### src/rtl/threedo_chain_sched_pkg.sv
// threedo_chain_sched_pkg: shared 3DO controller-chain constants and scheduler state encoding
package threedo_chain_sched_pkg;
  typedef enum logic [1:0] {IDLE, LOAD, SHIFT, DONE} state_t;
  localparam int DEFAULT_BITS = 16;
  localparam int MAX_PADS = 4;
endpackage

### src/rtl/threedo_chain_sched_sync_edge.sv
// sync_edge: two-flop synchronizer with rise/fall detection on the synchronized level
module sync_edge (
  input  logic clk,
  input  logic rst,
  input  logic async_in,
  output logic level,
  output logic rise,
  output logic fall
);
  logic [2:0] sh_q, sh_d;
  // shift the async input through two metastability flops and one history flop
  always_comb sh_d = {sh_q[1:0], async_in};
  // async reset clears the whole chain so no spurious edge appears after reset
  always_ff @(posedge clk or posedge rst)
    if (rst) sh_q <= '0;
    else sh_q <= sh_d;
  assign level = sh_q[1];
  assign rise = sh_q[1] & ~sh_q[2];
  assign fall = ~sh_q[1] & sh_q[2];
endmodule

### src/rtl/threedo_chain_sched.sv
// threedo_chain_sched: emulates a 3DO pad daisy chain, shifting snapshotted pad reports out on dat
module threedo_chain_sched import threedo_chain_sched_pkg::*; #(
  parameter int NUM_PADS = 2,
  parameter int BITS = DEFAULT_BITS
) (
  input  logic                     system_clock,
  input  logic                     reset,
  input  logic                     ps,
  input  logic                     clk,
  output logic                     dat,
  input  logic [NUM_PADS*BITS-1:0] pads,
  input  logic [NUM_PADS-1:0]      pad_present,
  output logic                     busy,
  output logic                     frame_done
);
  localparam int IW = NUM_PADS > 1 ? $clog2(NUM_PADS) : 1;
  localparam int CW = BITS > 1 ? $clog2(BITS) : 1;
  localparam logic [CW-1:0] LAST = CW'(BITS - 1);

  state_t state_q, state_d;
  logic [NUM_PADS-1:0][BITS-1:0] snap_q, snap_d;
  logic [NUM_PADS-1:0] pres_q, pres_d;
  logic [IW-1:0] idx_q, idx_d;
  logic [CW-1:0] cnt_q, cnt_d;
  logic dat_q, dat_d, busy_q, busy_d, fd_q, fd_d;
  logic ps_lvl, ps_rise, ps_fall, clk_lvl, clk_rise, clk_fall;
  logic [IW:0] first_hit, next_hit;
  logic unused_edges;

  sync_edge u_ps (.clk(system_clock), .rst(reset), .async_in(ps), .level(ps_lvl), .rise(ps_rise), .fall(ps_fall));
  sync_edge u_clk (.clk(system_clock), .rst(reset), .async_in(clk), .level(clk_lvl), .rise(clk_rise), .fall(clk_fall));
  assign unused_edges = ^{ps_rise, ps_fall, clk_fall};

  // lowest present slot at or above 'from'; MSB flags whether one exists
  function automatic logic [IW:0] find_slot(input logic [NUM_PADS-1:0] p, input int from);
    find_slot = '0;
    for (int k = NUM_PADS - 1; k >= 0; k--)
      if (k >= from && p[k]) find_slot = {1'b1, IW'(k)};
  endfunction

  assign first_hit = find_slot(pad_present, 0);
  assign next_hit = find_slot(pres_q, int'(idx_q) + 1);

  // next-state logic: ps always wins, LOAD snapshots, SHIFT advances on console clk rises
  always_comb begin
    state_d = state_q;
    idx_d = idx_q;
    cnt_d = cnt_q;
    snap_d = state_q == LOAD ? pads : snap_q;
    pres_d = state_q == LOAD ? pad_present : pres_q;
    if (ps_lvl) state_d = LOAD;
    else if (state_q == LOAD) begin
      state_d = first_hit[IW] ? SHIFT : DONE;
      idx_d = first_hit[IW-1:0];
      cnt_d = '0;
    end else if (state_q == SHIFT && clk_rise) begin
      cnt_d = cnt_q == LAST ? '0 : cnt_q + 1'b1;
      idx_d = cnt_q == LAST && next_hit[IW] ? next_hit[IW-1:0] : idx_q;
      state_d = cnt_q == LAST && !next_hit[IW] ? DONE : SHIFT;
    end
    dat_d = state_d == LOAD ? 1'b1 :
            clk_lvl ? dat_q :
            state_d == SHIFT ? ~snap_d[idx_d][LAST - cnt_d] : 1'b1;
    busy_d = state_d == LOAD || state_d == SHIFT;
    fd_d = state_d == DONE && state_q != DONE;
  end

  // state and registered outputs, asynchronously reset to an idle, released line
  always_ff @(posedge system_clock or posedge reset)
    if (reset) begin
      state_q <= IDLE;
      snap_q <= '0;
      pres_q <= '0;
      idx_q <= '0;
      cnt_q <= '0;
      dat_q <= 1'b1;
      busy_q <= 1'b0;
      fd_q <= 1'b0;
    end else begin
      state_q <= state_d;
      snap_q <= snap_d;
      pres_q <= pres_d;
      idx_q <= idx_d;
      cnt_q <= cnt_d;
      dat_q <= dat_d;
      busy_q <= busy_d;
      fd_q <= fd_d;
    end

  assign dat = dat_q;
  assign busy = busy_q;
  assign frame_done = fd_q;
endmodule

### config.mk
export PLATFORM = asap7
export DESIGN_NAME = threedo_chain_sched
export DESIGN_NICKNAME = d
export VERILOG_FILES = /design/src/rtl/threedo_chain_sched_pkg.sv /design/src/rtl/threedo_chain_sched_sync_edge.sv /design/src/rtl/threedo_chain_sched.sv
export SDC_FILE = /design/constraint.sdc
export NUM_CORES = 1
export LEC_CHECK = 0
export BUFFER_PORTS_ARGS = -buffer_cell BUFx2_ASAP7_75t_R
export CORE_ASPECT_RATIO = 0.7
export CORE_MARGIN = 1
export CORE_UTILIZATION = 35
export CORNER = TC
export CTS_BUF_LIST = BUFx4_ASAP7_75t_R
export DETAILED_ROUTE_END_ITERATION = 7
export GPL_TIMING_DRIVEN = 1
export HOLD_SLACK_MARGIN = 10.0
export PLACE_DENSITY_LB_ADDON = 0.08
export SETUP_SLACK_MARGIN = 50.0
export SYNTH_ARGS = -nofsm -noshare
export SYNTH_HDL_FRONTEND = slang
export SYNTH_HIERARCHICAL = 1
export SYNTH_MINIMUM_KEEP_SIZE = 0
export SYNTH_SLANG_ARGS = --single-unit
export TNS_END_PERCENT = 100
### constraint.sdc
# times in ps, capacitances in fF
create_clock -name system_clock -period 350 [get_ports system_clock]
set_clock_uncertainty 5 [all_clocks]
set_input_delay 17.5 -clock system_clock [delete_from_list [all_inputs] [get_ports system_clock]]
set_output_delay 17.5 -clock system_clock [all_outputs]
set_load 2 [all_outputs]
==> results.cfg, run 1 <==
[global_routing]
overflow = 0
globalRouteTotalUtil_pct = 7.051
first_global_vias = 2854
grt_max_degree = 22
grt_pass1_wl_um = 1324

[clocking]
cts-htree-levels = 2
path_clk_slew_ps = 26
clk-insertion-delay-late_ps = 58
clock_sinks = 48
tritoncts = done
cts_max_path_buffers = 2
cts-root-buf = BUFx4
numCtsBuffers = 5

[pwr]
p_int_mw = 0.2985
p_sw_share_pct = 31.89
pwr-share-seq_pct = 39.2
peakVddDrop_v = 0.002285
p_leak_nw = 38.52
fin_total_pwr_mw = 0.4384
combinationalPowerShare_pct = 41.0
pwr_density_cell_nw_per_um2 = 8238
pwr-share-clk_pct = 19.7
power.switching_mw = 0.1398

[routing]
drtPass1Iterations = 3
avgViaCountPerCell = 5.840
detail-route-antenna-nets = 0
first_iter_violations = 65
vias = 3060
wl_um = 813
drc = 0
wl_per_cell_um = 1.552

[place]
dpl.hpwl_um = 579.8
io_buffers = 40
place_ws_ps = -39.11
finalWeightedCongestion = 0.5390
post-place-cells = 408
placed_area_um2 = 44.47

[job]
cap_violations = 0

[finish]
utilization_pct = 52.80
final_common_cell = BUFx2
synthToLayoutAreaGrowth_pct = 48.68
multi_input_area_um2 = 14.77
drive_gt1_share_pct = 51.73
antenna_cells = 0
num-fill-cells = 558
nNetsFinal = 499
fin_area_um2 = 53.22
final_cell_mix = BUFx2, DFFASRHQNx1, TIEHIx1
regArea_um2 = 18.20
final_cells = 524

[critical_path]
cpPeakStageDelay_ps = 71
critPathBufInv = 2
worstPathMaxFanout = 5
cpMostUsedCell = OA211x2
crit_family = compound AO/OA/AOI/OAI gates
crit_type = reg2reg
critical-path-slowest-cell = DFFASRHQNx1
worstSetupStartpointType = flip-flop
cp.arrival_ps = 416
end_kind = flip-flop
path_cells = INVx4 -> AND2x4 -> NAND2x2 -> OR5x1 -> OA211x2 -> BUFx6f -> OR3x1 -> OA211x2 -> OA33x2 -> AND4x1 -> AOI211x1
crit_required_ps = 385

[timing]
post-route-period-util_pct = 108.9
slew_headroom_pct = 74.98
fin_crit_ps = 381.2
tightest_slew_ps = 80.06
fin_tns_setup_ps = -31.17
grt_setup_unrepaired = true
fin_ws_ps = -31.17
drv_slew = 0
setup_viol = 1
fmax_ghz = 2.623
hold_ws_ps = 11.66
finalHoldViolCount = 0

[synth]
synth_area_um2 = 35.79
ys_warn_count = 34
netlist_instances = 242
syn_area_per_cell_um2 = 0.1479

[floorplanning]
dieHeight_um = 10.46
core_um2 = 100.8
pin_count = 41
initial_utilization_pct = 35.51
num_rows = 31
dieArea_um2 = 147.4
die_x_um = 14.09

[status]
status = finished with violations
violations = negative setup slack

[min_path]
hp-class = in2reg
final timing paths:
path / start / end / slack [ps] / cells past startpoint
worst max register to register: u_clk/sh_q[1] / dat / -31 / 11
worst max-delay path: u_clk/sh_q[1] / dat / -31 / 11
max in group asynchronous: reset / snap_q[15] / 217 / 7
worst min-delay path: pads[9] / snap_q[9] / 12 / 4
worst min register to register: u_clk/sh_q[0] / u_clk/sh_q[1] / 41 / 1
min in group asynchronous: reset / u_clk/sh_q[0] / 21 / 6
worst register-to-register path, delay by kind of cell (launching register included):
family | cells | stage delay (ps)
AND/OR/NAND/NOR | 5 | 122
buffers and inverters | 2 | 35
flip-flops | 1 | 71
AO/OA/AOI/OAI | 4 | 131
flip-flops by register name (all words and copies together), names as in the netlist:
register / flops
snap_q: 32
cnt_q: 4
u_clk/sh_q: 3
state_q: 2
u_ps/sh_q: 2
busy: 1
dat: 1
frame_done: 1
idx_q: 1
pres_q: 1
final cells by class:
class / count / area share (%)
clock buffers: 7 / 1.342
clock inverters: 1 / 0.1096
inverters: 25 / 2.329
multi-input cells: 151 / 27.75
flip-flops and latches: 48 / 34.19
well taps: 62 / 3.397
tie cells: 48 / 3.945
repair buffers: 182 / 26.93
layer usage:
| layer | vias to the layer above | wire, um | track usage (%) | part of all wire, % |
|---|---|---|---|---|
| M2 | 1671 | 370 | 18.49 | 46 |
| M1 | 1209 | - | - | - |
| M3 | 157 | 349 | 12.33 | 43 |
| M6 | 0 | 0 | 0 | 0 |
| M5 | 0 | 17 | 1.398 | 2.1 |
| M7 | - | 0 | 0 | 0 |
| M4 | 23 | 76 | 2.444 | 9.3 |
power by group through the flow:
stage               clock (mW)  sequential [mW]  combinational, mW
finish                  0.0865            0.172              0.180
global route            0.0938            0.173              0.189
CTS                     0.0895            0.173              0.177
detailed placement           0            0.176              0.146
global placement             0            0.176              0.146
floorplan                    0            0.175              0.113
timing repair:
item | in CTS | in global routing
cloned | 1 | 0
setup buffers | 1 | 1
endpoints found under the hold margin | 48 | 3
endpoints found under the setup margin | 1 | 3
hold buffers | 101 | 4
resized for setup | 1 | 0
pin swaps | 7 | 0
(Power assumes the default switching activity.)
==> run 2, diff against run 1 <==
==> constraint.sdc (replaced) <==
# times in ps, capacitances in fF
create_clock -name system_clock -period 320 [get_ports system_clock]
set_clock_uncertainty 5 [all_clocks]
set_input_delay 16 -clock system_clock [delete_from_list [all_inputs] [get_ports system_clock]]
set_output_delay 16 -clock system_clock [all_outputs]
set_load 2 [all_outputs]
==> results.cfg, run 2 (synthesis results as in run 1) <==
[critical_path]
crit_type = reg2reg
cpPeakStageDelay_ps = 71
critPathBufInv = 2
crit_required_ps = 356
reg2reg_from = u_clk/sh_q[1]
reg2reg_to = dat
worstSetupStartpointType = flip-flop
worstRegToRegCells = 12
crit_start = u_clk/sh_q[1]
cp.arrival_ps = 419
r2r_slack_ps = -63
path_cells = INVx4 -> AND2x4 -> NAND2x2 -> OR5x1 -> OA211x2 -> BUFx6f -> OR3x1 -> OA211x2 -> AO21x1 -> OA21x2 -> AND4x1 -> AOI211x1
worstPathMaxFanout = 10
critical-path-slowest-cell = DFFASRHQNx1
end_kind = flip-flop
crit_family = compound AO/OA/AOI/OAI gates
cpMostUsedCell = OA211x2

[finish]
drive_gt1_share_pct = 52.98
synthToLayoutAreaGrowth_pct = 51.45
multi_input_area_um2 = 14.78
largest_reg_flops = 32
final_common_cell = BUFx2
nNetsFinal = 507
regMostFlops = snap_q
top_regs = snap_q (32), cnt_q (4), u_clk/sh_q (3)
final_cell_mix = BUFx2, DFFASRHQNx1, TIEHIx1
antenna_cells = 0
regArea_um2 = 18.20
num-fill-cells = 582
fin_area_um2 = 54.21

[routing]
wl_m2_um = 380
wl_um = 830
drc = 0
first_iter_violations = 40
detail-route-antenna-nets = 0
wl_per_cell_um = 1.560
dr_wl_m3_um = 358
vias = 3071
dr_wl_m4_um = 77
avgViaCountPerCell = 5.773
drtPass1Iterations = 3

[timing]
setup_viol = 1
fmax_ghz = 2.611
fin_crit_ps = 383.0
drv_slew = 0
finalHoldViolCount = 0
post-route-period-util_pct = 119.7
grt_setup_unrepaired = true
fin_ws_ps = -62.96
slew_headroom_pct = 77.75
tightest_slew_ps = 71.19

[floorplanning]
core_um2 = 100.8
dieArea_um2 = 147.4
pin_count = 41
dieHeight_um = 10.46
initial_utilization_pct = 35.51
die_x_um = 14.09
num_rows = 31

[clocking]
cts_max_path_buffers = 2
clock_sinks = 48
cts-htree-levels = 2
tritoncts = done
cts-root-buf = BUFx4
path_clk_slew_ps = 26
numCtsBuffers = 5
clk-insertion-delay-late_ps = 58

[pwr]
fin_total_pwr_mw = 0.4869
p_leak_nw = 40.61
peakVddDrop_v = 0.002199
pwr_density_cell_nw_per_um2 = 8982

[global_routing]
busiest_layer = M2
first_global_vias = 2888
overflow = 0
grt_max_degree = 22
grtUsagem2_pct = 18.25
use_m4_pct = 2.634
use_m3_pct = 12.86
globalRouteTotalUtil_pct = 7.171
grt_pass1_wl_um = 1347

[min_path]
min_from = pads[18]
min_to = snap_q[18]
hp-class = in2reg
hold_depth = 4

[place]
io_buffers = 40
finalWeightedCongestion = 0.5349
dpl.hpwl_um = 598.6
placed_area_um2 = 45.11

[status]
status = finished with violations
violations = negative setup slack

[job]
cap_violations = 0
-- run 2: per-layer routing --
layer	vias up	share of wire (%)
M7	-	0
M6	0	0
M5	0	1.7
M4	25	9.3
M3	147	43
M2	1674	46
M1	1225	-
-- run 2: layout make-up --
cell class | count | share of cell area (%)
sequential | 48 | 33.57
multi-input combinational | 151 | 27.27
timing repair inverter | 1 | 0.08069
clock buffer | 7 | 1.318
tie | 48 | 3.873
timing repair buffer | 189 | 28.08
tap | 62 | 3.335
clock inverter | 1 | 0.1076
inverter | 25 | 2.367
-- run 2: where the power goes --
part           leakage [nW]  internal, mW  switching, mW
clock                 0.887        0.0402         0.0545
sequential             8.28         0.175         0.0121
combinational          31.4         0.116         0.0883
-- run 2: worst max-delay path by stage --
| stage | end | slack (ps) | cells after the start |
|---|---|---|---|
| 6_report | dat | -63 | 12 |
| 5_1_grt | dat | -72 | 11 |
| 4_1_cts | dat | -62 | 12 |
| 3_5_place_dp | dat | -68 | 12 |
| 3_3_place_gp | dat | -63 | 12 |
| 2_1_floorplan | dat | -63 | 12 |
-- run 2: stage by stage --
step	instances	utilization, %	hold slack (ps)	setup TNS (ps)	worst slack (ps)
final	532	53.78	12.95	-62.96	-62.96
after global routing	532	53.78	11.23	-73.62	-72.30
after CTS	527	53.28	-17.48	-62.29	-62.29
after detailed placement	414	44.76	16.70	-68.20	-68.20
after global placement	414	44.76	16.36	-62.77	-62.77
after floorplan	287	-	-5.035	-62.61	-62.61
-- run 2: what timing repair did --
action | CTS | global route
setup endpoints to repair | 8 | 7
resized for setup | 6 | 2
hold endpoints to repair | 46 | 2
setup buffers | 3 | 2
hold buffers | 101 | 3
pin swaps | 6 | 1
cloned | 1 | 0
-- run 2: worst register-to-register path: stages (launching register included) --
cell	delay, ps
DFFASRHQNx1	71
INVx4	12
AND2x4	22
NAND2x2	10
OR5x1	46
OA211x2	37
BUFx6f	23
OR3x1	28
OA211x2	35
AO21x1	23
OA21x2	23
AND4x1	17
AOI211x1	14
==> run 3, diff against run 2 <==
--- a/config.mk
+++ b/config.mk
@@ -5,6 +5,7 @@
 export SDC_FILE = /design/constraint.sdc
 export NUM_CORES = 1
 export LEC_CHECK = 0
+export ABC_AREA = 1
 export BUFFER_PORTS_ARGS = -buffer_cell BUFx2_ASAP7_75t_R
 export CORE_ASPECT_RATIO = 0.7
 export CORE_MARGIN = 1
==> results.cfg, run 3 <==
[finish]
drive_gt1_share_pct = 45.19
antenna_cells = 0
final_common_cell = BUFx2
top_regs = snap_q (32), cnt_q (4), u_clk/sh_q (3)
largest_reg_flops = 32
final_cell_mix = BUFx2, DFFASRHQNx1, TIEHIx1
nNetsFinal = 526
regMostFlops = snap_q
final_cells = 553
synthToLayoutAreaGrowth_pct = 44.49

[timing]
tightest_slew_ps = 126.8
fin_ws_ps = -3.715
drv_slew = 0
grt_setup_unrepaired = true
setup_viol = 1
finalHoldViolCount = 0
fmax_ghz = 3.089
fin_crit_ps = 323.7
slew_headroom_pct = 60.38
hold_ws_ps = 12.25
post-route-period-util_pct = 101.2

[place]
dpl.hpwl_um = 591.5
io_buffers = 40
finalWeightedCongestion = 0.5394
post-place-cells = 439

[synth]
syn_area_per_cell_um2 = 0.1396
netlist_instances = 276
ys_warn_count = 34
synth_area_um2 = 38.54

[critical_path]
worstPathMaxFanout = 12
cpPeakStageDelay_ps = 73
path_cells = INVx4 -> NOR2x2 -> BUFx3 -> BUFx6f -> NOR2x1 -> AO21x1 -> NAND2x1 -> AOI21x1 -> OAI21x1 -> NAND2x1 -> NAND2x1 -> AOI21x1 -> AOI21x1
crit_type = reg2reg
crit_required_ps = 356
worstRegToRegCells = 13
worstSetupStartpointType = flip-flop
end_kind = flip-flop
critical-path-slowest-cell = DFFASRHQNx1
cp.arrival_ps = 360

[routing]
vias = 3064
avgViaCountPerCell = 5.541
wl_um = 809
wl_per_cell_um = 1.463
detail-route-antenna-nets = 0
drc = 0
drtPass1Iterations = 4
first_iter_violations = 50

[global_routing]
grt_max_degree = 28
grt_pass1_wl_um = 1336
globalRouteTotalUtil_pct = 6.769
first_global_vias = 2912
overflow = 0

[min_path]
hp-class = in2reg
hold_depth = 5

[pwr]
combinationalPowerShare_pct = 39.2
peakVddDrop_v = 0.001990
pwr-share-clk_pct = 20.5
p_leak_nw = 40.71
pwr-share-seq_pct = 40.3
p_int_mw = 0.2982
p_sw_share_pct = 34.45
pwr_density_cell_nw_per_um2 = 8172
power.switching_mw = 0.1568

[job]
cap_violations = 0

[floorplanning]
pin_count = 41
core_um2 = 107.8
die_x_um = 14.54
initial_utilization_pct = 35.76
dieArea_um2 = 156.7
num_rows = 32
dieHeight_um = 10.78

[clocking]
cts_max_path_buffers = 2
numCtsBuffers = 5
clk-insertion-delay-late_ps = 59
path_clk_slew_ps = 26
cts-htree-levels = 2
cts-root-buf = BUFx4
tritoncts = done
clock_sinks = 48

[status]
violations = negative setup slack
status = finished with violations
-- run 3: changes by cell type in the layout (fill, tap and decap cells not counted), moves of 3 or more --
cell | previous run | this run
AND4x1 | 3 | 0
AND3x1 | 5 | 2
BUFx6f | 13 | 10
OAI21x1 | 2 | 20
NOR2x1 | 28 | 34
OR2x2 | 7 | 3
NAND2x1 | 5 | 15
AOI211x1 | 3 | 0
INVx1 | 19 | 34
BUFx3 | 31 | 23
AOI21x1 | 2 | 22
OA211x2 | 19 | 1
OR3x1 | 17 | 5
OA21x2 | 8 | 13
-- run 3: metal layers --
metal	vias up	track usage (%)	wire (um)
M7	-	0	0
M6	0	0	0
M5	0	1.600	24
M4	24	2.398	69
M3	146	12.21	341
M2	1649	16.95	374
M1	1245	-	-
-- run 3: area by class of cell --
type,count,area (um2)
Multi-Input combinational cell,165,16.64
Clock inverter,2,0.1312
Tap cell,64,1.866
Inverter,43,2.129
Clock buffer,6,0.6124
Sequential cell,48,18.20
Tie cell,48,2.100
Timing Repair Buffer,177,14.01
Fill cell,611,52.09
-- run 3: per-stage QoR --
step	total power, mW	TNS, ps	area, um2	utilization (%)	setup WS, ps
floorplan	0.3034	-22.08	40.50	-	-22.08
global placement	0.3311	-4.232	46.99	43.60	-4.232
detailed placement	0.3315	-4.842	46.99	43.60	-4.842
CTS	0.4576	-3.169	55.33	51.34	-3.169
global route	0.4738	-14.98	55.68	51.66	-14.98
finish	0.4551	-3.715	55.68	51.66	-3.715
-- run 3: power groups by stage --
stage / clock, mW / combinational [mW] / sequential (mW)
2_1_floorplan: 0 / 0.115 / 0.188
3_3_place_gp: 0 / 0.143 / 0.188
3_5_place_dp: 0 / 0.144 / 0.188
4_1_cts: 0.0966 / 0.178 / 0.183
5_1_grt: 0.101 / 0.188 / 0.185
6_report: 0.0932 / 0.178 / 0.183
-- run 3: final timing paths --
path	slack, ps	from	endpoint
worst max-delay path	-4	state_q[1]	dat
worst min-delay path	12	pad_present[0]	state_q[0]
worst max register to register	-4	state_q[1]	dat
worst min register to register	39	u_clk/sh_q[0]	u_clk/sh_q[1]
max in group asynchronous	166	reset	snap_q[31]
min in group asynchronous	22	reset	u_clk/sh_q[0]
-- run 3: what timing repair did --
| item | in CTS | in global routing |
|---|---|---|
| setup buffers | 2 | 1 |
| hold endpoints to repair | 66 | 1 |
| pin swaps | 1 | 2 |
| hold buffers | 101 | 2 |
| gates resized for setup | 3 | 3 |
| setup endpoints to repair | 3 | 4 |
| gates cloned | 0 | 0 |
-- run 3: worst max-delay path, delay by kind of cell, from the launching register on --
family | cells | cell delay [ps]
AOI/OAI and AO/OA | 5 | 82
and+or+nand+nor | 5 | 76
DFF | 1 | 73
buffers and inverters | 3 | 66
